==> config.mk <==
export PLATFORM = ihp-sg13g2
export DESIGN_NAME = id_stage_pipe_flat
export DESIGN_NICKNAME = d
export VERILOG_FILES = /design/src/rtl/id_stage_pipe_if.sv /design/src/rtl/id_stage_pipe.sv /design/src/flat_wrapper.sv
export SDC_FILE = /design/constraint.sdc
export NUM_CORES = 2
export LEC_CHECK = 0
export BUFFER_PORTS_ARGS = -buffer_cell sg13g2_buf_2
export CORE_MARGIN = 22
export CORE_UTILIZATION = 60
export CTS_BUF_LIST = sg13g2_buf_4 sg13g2_buf_8
export DETAILED_ROUTE_END_ITERATION = 6
export PLACE_DENSITY = 0.8
export SLEW_MARGIN = 20
export SYNTH_ARGS = -nofsm -noshare
export SYNTH_HDL_FRONTEND = slang
export SYNTH_SLANG_ARGS = --single-unit
==> constraint.sdc <==
create_clock -name clk -period 4.77 [get_ports clk]
set_input_delay 0.2385 -clock clk [delete_from_list [all_inputs] [get_ports clk]]
set_output_delay 0.2385 -clock clk [all_outputs]
set_load 0.02 [all_outputs]
==> src/rtl/id_stage_pipe_if.sv <==
// ID-stage bundle: the fetch->ID handshake, the writeback port, flush/ex_ready
// from EX, and the registered ID/EX outputs.
//   master : the upstream/downstream environment (fetch, WB, EX)
//   slave  : the decode stage itself
interface id_stage_pipe_if #(
  parameter int WORD      = 64,
  parameter int INSTR_LEN = 32
);
  // fetch -> ID
  logic                 in_valid;
  logic                 in_ready;
  logic [INSTR_LEN-1:0] instruction;
  // writeback
  logic                 wb_en;
  logic [4:0]           wb_reg;
  logic [WORD-1:0]      wb_data;
  // EX control
  logic                 flush;
  logic                 ex_ready;
  // ID/EX outputs
  logic                 out_valid;
  logic [10:0]          opcode;
  logic [4:0]           rd_num;
  logic [4:0]           rn_num;
  logic [4:0]           rm_num;
  logic [WORD-1:0]      read_data1;
  logic [WORD-1:0]      read_data2;
  logic [WORD-1:0]      imm;
  logic                 reg2_loc;
  logic                 uncondbranch;
  logic                 branch;
  logic                 mem_read;
  logic                 mem_to_reg;
  logic                 mem_write;
  logic                 alu_src;
  logic                 reg_write;
  logic [1:0]           alu_op;
  logic                 hazard;

  modport master (
    output in_valid, instruction, wb_en, wb_reg, wb_data, flush, ex_ready,
    input  in_ready, out_valid, opcode, rd_num, rn_num, rm_num,
           read_data1, read_data2, imm, reg2_loc, uncondbranch, branch,
           mem_read, mem_to_reg, mem_write, alu_src, reg_write, alu_op, hazard
  );

  modport slave (
    input  in_valid, instruction, wb_en, wb_reg, wb_data, flush, ex_ready,
    output in_ready, out_valid, opcode, rd_num, rn_num, rm_num,
           read_data1, read_data2, imm, reg2_loc, uncondbranch, branch,
           mem_read, mem_to_reg, mem_write, alu_src, reg_write, alu_op, hazard
  );
endinterface

==> src/rtl/id_stage_pipe.sv <==
// Pipelined LEGv8 decode stage: field parser, control decode, register file
// with same-cycle writeback bypass and hard-zero XZR, sign extension, reg2 mux,
// load-use hazard detection, and a registered ID/EX slot with valid/ready
// handshake and flush.
// Ports:
//   clk   - rising-edge clock
//   rst_n - asynchronous active-low reset
//   bus   - id_stage_pipe_if.slave (fetch handshake, writeback, EX control,
//           ID/EX outputs)
module id_stage_pipe #(
  parameter int WORD      = 64,
  parameter int INSTR_LEN = 32,
  parameter int NUM_REGS  = 32,
  parameter int ZERO_REG  = 31
) (
  input logic          clk,
  input logic          rst_n,
  id_stage_pipe_if.slave bus
);

  localparam int         AW = (NUM_REGS > 1) ? $clog2(NUM_REGS) : 1;
  localparam logic [4:0] ZR = 5'(ZERO_REG);
  localparam logic [5:0] NR = 6'(NUM_REGS);

  typedef struct packed {
    logic       reg2_loc;
    logic       uncondbranch;
    logic       branch;
    logic       mem_read;
    logic       mem_to_reg;
    logic       mem_write;
    logic       alu_src;
    logic       reg_write;
    logic [1:0] alu_op;
  } ctrl_t;

  // ---------------- field parse ----------------
  logic [10:0] opc;
  logic [4:0]  rm, rn, rd, idx2;
  assign opc = bus.instruction[INSTR_LEN-1 -: 11];
  assign rm  = bus.instruction[20:16];
  assign rn  = bus.instruction[9:5];
  assign rd  = bus.instruction[4:0];

  // ---------------- control + immediate ----------------
  ctrl_t           ctrl_d;
  logic [WORD-1:0] imm_d;
  logic            uses2;  // instruction reads the second register port

  // NOTE: every output of a combinational block gets a default first, so no
  // path through the case can leave it unassigned and infer a latch.
  always_comb begin
    ctrl_d = '0;
    imm_d  = '0;
    uses2  = 1'b0;
    casez (opc)
      11'b10001011000, 11'b11001011000, 11'b10001010000, 11'b10101010000: begin
        ctrl_d.reg_write = 1'b1;
        ctrl_d.alu_op    = 2'b10;
        uses2            = 1'b1;
      end
      11'b11111000010: begin  // LDUR
        ctrl_d.alu_src    = 1'b1;
        ctrl_d.mem_read   = 1'b1;
        ctrl_d.mem_to_reg = 1'b1;
        ctrl_d.reg_write  = 1'b1;
        imm_d = {{(WORD-9){bus.instruction[20]}}, bus.instruction[20:12]};
      end
      11'b11111000000: begin  // STUR
        ctrl_d.reg2_loc  = 1'b1;
        ctrl_d.alu_src   = 1'b1;
        ctrl_d.mem_write = 1'b1;
        uses2            = 1'b1;
        imm_d = {{(WORD-9){bus.instruction[20]}}, bus.instruction[20:12]};
      end
      11'b10110100???: begin  // CBZ
        ctrl_d.reg2_loc = 1'b1;
        ctrl_d.branch   = 1'b1;
        ctrl_d.alu_op   = 2'b01;
        uses2           = 1'b1;
        imm_d = {{(WORD-19){bus.instruction[23]}}, bus.instruction[23:5]};
      end
      11'b000101?????: begin  // B
        ctrl_d.uncondbranch = 1'b1;
        imm_d = {{(WORD-26){bus.instruction[25]}}, bus.instruction[25:0]};
      end
      default: ;
    endcase
  end

  assign idx2 = ctrl_d.reg2_loc ? rd : rm;

  // ---------------- register file ----------------
  logic [WORD-1:0] regs_q [NUM_REGS];
  logic            wb_ok;
  logic [WORD-1:0] rdata1, rdata2;

  // Writes to XZR or to indices beyond the file are dropped, and must not be
  // forwarded either.
  assign wb_ok = bus.wb_en && (bus.wb_reg != ZR) && ({1'b0, bus.wb_reg} < NR);

  always_comb begin
    rdata1 = '0;
    rdata2 = '0;
    if (rn != ZR && {1'b0, rn} < NR)
      rdata1 = (wb_ok && bus.wb_reg == rn) ? bus.wb_data : regs_q[rn[AW-1:0]];
    if (idx2 != ZR && {1'b0, idx2} < NR)
      rdata2 = (wb_ok && bus.wb_reg == idx2) ? bus.wb_data : regs_q[idx2[AW-1:0]];
  end

  // NOTE: the register array is cleared on reset because the architecture
  // requires all registers to read zero afterwards; this forces flops rather
  // than a RAM macro, which is fine at 32 entries.
  always_ff @(posedge clk or negedge rst_n) begin
    if (!rst_n) begin
      for (int i = 0; i < NUM_REGS; i++) regs_q[i] <= '0;
    end else if (wb_ok) begin
      regs_q[bus.wb_reg[AW-1:0]] <= bus.wb_data;
    end
  end

  // ---------------- ID/EX slot ----------------
  logic            out_valid_q;
  ctrl_t           ctrl_q;
  logic [10:0]     opcode_q;
  logic [4:0]      rd_q, rn_q, rm_q;
  logic [WORD-1:0] rd1_q, rd2_q, imm_q;
  logic            hazard, load, in_ready, accept;

  // Load-use: the load in ID/EX has not produced its data yet, so an
  // instruction reading its destination must wait one cycle.
  assign hazard = out_valid_q && ctrl_q.mem_read && (rd_q != ZR) && bus.in_valid &&
                  ((rd_q == rn) || (uses2 && rd_q == idx2));
  assign load     = !out_valid_q || bus.ex_ready;
  assign in_ready = load && !hazard && !bus.flush;
  assign accept   = bus.in_valid && in_ready;

  // NOTE: state registers use non-blocking assignments so every flop samples
  // the pre-edge values regardless of statement order.
  always_ff @(posedge clk or negedge rst_n) begin
    if (!rst_n) begin
      out_valid_q <= 1'b0;
      ctrl_q      <= '0;
      opcode_q    <= '0;
      rd_q        <= '0;
      rn_q        <= '0;
      rm_q        <= '0;
      rd1_q       <= '0;
      rd2_q       <= '0;
      imm_q       <= '0;
    end else if (bus.flush) begin
      out_valid_q <= 1'b0;
    end else if (accept) begin
      out_valid_q <= 1'b1;
      ctrl_q      <= ctrl_d;
      opcode_q    <= opc;
      rd_q        <= rd;
      rn_q        <= rn;
      rm_q        <= rm;
      rd1_q       <= rdata1;
      rd2_q       <= rdata2;
      imm_q       <= imm_d;
    end else if (load) begin
      out_valid_q <= 1'b0;  // bubble; data fields keep their last values
    end
  end

  // A bubble must never write, access memory or branch.
  ctrl_t ctrl_o;
  assign ctrl_o = out_valid_q ? ctrl_q : '0;

  assign bus.in_ready     = in_ready;
  assign bus.hazard       = hazard;
  assign bus.out_valid    = out_valid_q;
  assign bus.opcode       = opcode_q;
  assign bus.rd_num       = rd_q;
  assign bus.rn_num       = rn_q;
  assign bus.rm_num       = rm_q;
  assign bus.read_data1   = rd1_q;
  assign bus.read_data2   = rd2_q;
  assign bus.imm          = imm_q;
  assign bus.reg2_loc     = ctrl_o.reg2_loc;
  assign bus.uncondbranch = ctrl_o.uncondbranch;
  assign bus.branch       = ctrl_o.branch;
  assign bus.mem_read     = ctrl_o.mem_read;
  assign bus.mem_to_reg   = ctrl_o.mem_to_reg;
  assign bus.mem_write    = ctrl_o.mem_write;
  assign bus.alu_src      = ctrl_o.alu_src;
  assign bus.reg_write    = ctrl_o.reg_write;
  assign bus.alu_op       = ctrl_o.alu_op;

endmodule

==> src/flat_wrapper.sv <==
// flat-port wrapper written by rule: the top's interface ports become plain ports
module id_stage_pipe_flat 
#(
  parameter int WORD      = 64,
  parameter int INSTR_LEN = 32,
  parameter int NUM_REGS  = 32,
  parameter int ZERO_REG  = 31
)
  (clk, rst_n, bus_in_valid, bus_instruction, bus_wb_en, bus_wb_reg, bus_wb_data, bus_flush, bus_ex_ready, bus_in_ready, bus_out_valid, bus_opcode, bus_rd_num, bus_rn_num, bus_rm_num, bus_read_data1, bus_read_data2, bus_imm, bus_reg2_loc, bus_uncondbranch, bus_branch, bus_mem_read, bus_mem_to_reg, bus_mem_write, bus_alu_src, bus_reg_write, bus_alu_op, bus_hazard);
  id_stage_pipe_if #(.WORD(WORD), .INSTR_LEN(INSTR_LEN)) bus_i ();
  input logic clk;
  input logic rst_n;
  input wire logic [$bits(bus_i.in_valid)-1:0] bus_in_valid;
  input wire logic [$bits(bus_i.instruction)-1:0] bus_instruction;
  input wire logic [$bits(bus_i.wb_en)-1:0] bus_wb_en;
  input wire logic [$bits(bus_i.wb_reg)-1:0] bus_wb_reg;
  input wire logic [$bits(bus_i.wb_data)-1:0] bus_wb_data;
  input wire logic [$bits(bus_i.flush)-1:0] bus_flush;
  input wire logic [$bits(bus_i.ex_ready)-1:0] bus_ex_ready;
  output wire logic [$bits(bus_i.in_ready)-1:0] bus_in_ready;
  output wire logic [$bits(bus_i.out_valid)-1:0] bus_out_valid;
  output wire logic [$bits(bus_i.opcode)-1:0] bus_opcode;
  output wire logic [$bits(bus_i.rd_num)-1:0] bus_rd_num;
  output wire logic [$bits(bus_i.rn_num)-1:0] bus_rn_num;
  output wire logic [$bits(bus_i.rm_num)-1:0] bus_rm_num;
  output wire logic [$bits(bus_i.read_data1)-1:0] bus_read_data1;
  output wire logic [$bits(bus_i.read_data2)-1:0] bus_read_data2;
  output wire logic [$bits(bus_i.imm)-1:0] bus_imm;
  output wire logic [$bits(bus_i.reg2_loc)-1:0] bus_reg2_loc;
  output wire logic [$bits(bus_i.uncondbranch)-1:0] bus_uncondbranch;
  output wire logic [$bits(bus_i.branch)-1:0] bus_branch;
  output wire logic [$bits(bus_i.mem_read)-1:0] bus_mem_read;
  output wire logic [$bits(bus_i.mem_to_reg)-1:0] bus_mem_to_reg;
  output wire logic [$bits(bus_i.mem_write)-1:0] bus_mem_write;
  output wire logic [$bits(bus_i.alu_src)-1:0] bus_alu_src;
  output wire logic [$bits(bus_i.reg_write)-1:0] bus_reg_write;
  output wire logic [$bits(bus_i.alu_op)-1:0] bus_alu_op;
  output wire logic [$bits(bus_i.hazard)-1:0] bus_hazard;
  assign bus_i.in_valid = bus_in_valid;
  assign bus_i.instruction = bus_instruction;
  assign bus_i.wb_en = bus_wb_en;
  assign bus_i.wb_reg = bus_wb_reg;
  assign bus_i.wb_data = bus_wb_data;
  assign bus_i.flush = bus_flush;
  assign bus_i.ex_ready = bus_ex_ready;
  assign bus_in_ready = bus_i.in_ready;
  assign bus_out_valid = bus_i.out_valid;
  assign bus_opcode = bus_i.opcode;
  assign bus_rd_num = bus_i.rd_num;
  assign bus_rn_num = bus_i.rn_num;
  assign bus_rm_num = bus_i.rm_num;
  assign bus_read_data1 = bus_i.read_data1;
  assign bus_read_data2 = bus_i.read_data2;
  assign bus_imm = bus_i.imm;
  assign bus_reg2_loc = bus_i.reg2_loc;
  assign bus_uncondbranch = bus_i.uncondbranch;
  assign bus_branch = bus_i.branch;
  assign bus_mem_read = bus_i.mem_read;
  assign bus_mem_to_reg = bus_i.mem_to_reg;
  assign bus_mem_write = bus_i.mem_write;
  assign bus_alu_src = bus_i.alu_src;
  assign bus_reg_write = bus_i.reg_write;
  assign bus_alu_op = bus_i.alu_op;
  assign bus_hazard = bus_i.hazard;
  id_stage_pipe #(.WORD(WORD), .INSTR_LEN(INSTR_LEN), .NUM_REGS(NUM_REGS), .ZERO_REG(ZERO_REG)) u_core (.clk(clk), .rst_n(rst_n), .bus(bus_i));
endmodule
==> impl_metrics.toml <==
[status]
outcome = "finished with violations"
violations = "max-fanout violations"

[timing]
relSlewSlack_pct = 45.4
fin_skew_ps = 22.4
fmax_ghz = 0.269
rsz0062_at_grt = "false"
tns_ps = 0
tightest_slew_ps = 1370
fin_crit_ps = 3720
report.final.slew_viol_count = 0
hold_viol_final = 0
worst_slack_ps = 1050
drv_fanout = 2
finalSetupViolCount = 0
post-route-period-util_pct = 78.0

[route]
drc = 0
ant_nets = 0
firstDrtPassIters = 5
totalWireLength_um = 582000
wl_per_cell_um = 58.2
viasPerCell = 8.73
drt_iter0_drc = 8890
vias = 87348

[worst_setup_path]
critPathCaptureType = "register"
r2r_slack_ps = 1890
cpPeakStageDelay_ps = 970
crit_family = "buffers and inverters"
worst_path_max_delay_cell = "a21oi_1"
crit_type = "in2reg"
cp.arrival_ps = 4130
critPathBufInv = 6
startpoint_type = "input port"
crit_top_cell = "buf_1"
crit_chain = "dlygate4sd3_1, buf_2, nand2b_1, nor4_2, a21o_2, buf_1, buf_1, nor2_1, a21oi_1, buf_4, buf_1, nand2_1, nand4_1, nand3_1, nand3_1"
crit_fanout = 8
required_ps = 5180

[finish]
fillers = 14789
fin_util_pct = 65.2
register_area_um2 = 106000
nNetsFinal = 10067
syn2layout_area_growth_pct = 7.95
multi_input_area_um2 = 94400
drive_gt1_share_pct = 8.45

[floorplanning]
fp-row-count = 156
ios = 338
die-area_um2 = 406000
die_h_um = 637
die_x_um = 637
initial_core_util_pct = 60.4
tapCellCount = 0
fp.coreArea_um2 = 349000

[logic_synthesis]
ys.flop_type = "dfrbpq_1"
netlist.area_leader.share_pct = 50.5
yosys-top-cells-area = "dfrbpq_1 50%, mux2_1 21%, mux4_1 15%"
yosys.area.top_type = "dfrbpq_1"
synth_most_common_cell = "mux2_1"
synth_common_cells = "2393 x mux2_1, 2173 x dfrbpq_1, 826 x mux4_1, 735 x buf_1, 392 x nand2_1"
yosysUniqueCellTypes = 34
yosysSeqAreaShare_pct = 50.5
syn-num-nets = 8654
synthCells = 8547
synth-seq-cells = 2173
synthesis.area_um2 = 211000
synth_area_per_cell_um2 = 24.7
yosysWarnings = 1

[power]
total_power_mw = 49.5
p_clk_share_pct = 22.6
p_int_mw = 39.4
p_per_area_nw_per_um2 = 217
p_sw_mw = 10.0
switching_share_pct = 20.3
leakagePower_nw = 9350
irDropWorstVdd_v = 0.00548
p_seq_share_pct = 62.9
power_frac_comb_pct = 14.4

[global_route]
grt_first_pass_wirelength_um = 806000
antenna_found_initial = 17
grt_remaining_overflow = 0
grt_max_degree = 17
grtUsageTotal_pct = 17.8
grt_pass1_vias = 85030

[worst_hold_path]
hold_class = "in2reg"

[placed_design]
port_buffers = 337
hpwl_um = 434000
dp_slack_ps = 1030
gp_congestion = 0.544

[clocking]
clk_pin_slew_worst_paths_ps = 30
clock_latency_ps = 540
cts_buffers = 353
cts_tree = "built"
clock-root-buffer = "buf_8"
htree_levels = 6
cts_sinks = 2173
cts_buffer_depth = 4

[job]
maxCapViolations = 0
## logic make-up (layout without fill, tap and decap cells)
| group | Yosys count | count (layout) | synth area share (%) |
|---|---|---|---|
| muxes | 3219 | 3219 | 35.5 |
| DFF | 2173 | 2173 | 50.5 |
| and+or+nand+nor | 1200 | 1200 | 4.90 |
| buffers and inverters | 1089 | 2550 | 4.75 |
| AOI/OAI and AO/OA | 850 | 850 | 4.23 |
| xor gates and xnor gates | 16 | 16 | 0.110 |
| other | 0 | 2 | 0 |
## worst reg2reg max path: cells and delay by family, from the launching register on
family                 cells  stage delay (ps)
buffers and inverters      1              370
AND/OR/NAND/NOR            8             1920
flip-flops                 1              280
AO/OA/AOI/OAI              1              200
## routing by layer
layer / part of all wire (%) / routed length [µm] / up-vias / GRT usage (%)
Metal1: - / - / 37556 / -
Metal2: 45 / 264000 / 44140 / 40.7
Metal3: 45 / 263000 / 5397 / 28.9
Metal4: 9.0 / 52400 / 255 / 2.51
Metal5: 0.54 / 3140 / - / 0.177
## placed cells by master, fill, tap and decap left out, types with 200 or more instances in the layout
cell type	count
mux2_1	2393
a22oi_1	200
nand3_1	201
dfrbpq_1	2173
o21ai_1	278
buf_8	403
buf_2	424
nand2_1	392
mux4_1	826
nor2_1	202
buf_1	1596
## stage by stage
step / std cells / hold WS [ps] / instance area (µm²)
global route: 10008 / 18.2 / 228000
finish: 10010 / 149 / 228000
CTS: 10007 / 3.02 / 228000
floorplan: 8547 / 261 / 211000
global placement: 9510 / 274 / 217000
detailed placement: 9510 / 275 / 217000
## final timing paths
path                                        endpoint  depth (start not counted)                 startpoint
setup / recovery           u_core.bus.read_data2[62]                         15        bus_instruction[27]
hold / removal                    u_core.regs_q[687]                          3            bus_wb_data[47]
setup reg to reg            u_core.bus.read_data2[8]                         10       u_core.bus.rd_num[1]
hold reg to reg            u_core.bus.read_data1[52]                          2  u_core.bus.read_data1[52]
max in group asynchronous        u_core.regs_q[1964]                          7                      rst_n
min in group asynchronous        u_core.regs_q[1440]                          2                      rst_n
## sequential cells by signal, indices dropped and copies added, names as in the netlist
signal,count
u_core.bus.rn_num,5
u_core.bus.read_data1,64
u_core.bus.rd_num,5
u_core.regs_q,1984
u_core.bus.out_valid,1
u_core.bus.read_data2,64
u_core.bus.imm,26
u_core.bus.opcode,11
u_core.bus.rm_num,5
u_core.ctrl_q,8
## layout make-up
class	instances	share of cell area [%]
flip-flops and latches	2173	46.8
multi-input cells	5285	41.5
repair buffers	2129	7.56
clock buffers	401	4.16
inverters	18	0.0430
clock inverters	2	0.00558
diodes	2	0.00478
## what timing repair did
item	in CTS	in global routing
hold buffers	94	1
endpoints found under the hold margin	389	3
endpoints found under the setup margin	0	0
setup buffers	0	0
resized for setup	0	0
## power groups by stage
stage | logic (mW) | registers (mW) | clock network (mW)
after floorplan | 4.98 | 30.6 | 0
after global routing | 7.50 | 31.3 | 11.6
final | 7.14 | 31.1 | 11.2
after detailed placement | 6.89 | 31.3 | 0
after CTS | 7.01 | 31.0 | 10.9
after global placement | 6.74 | 31.1 | 0
Power figures use the tool's default switching activity.
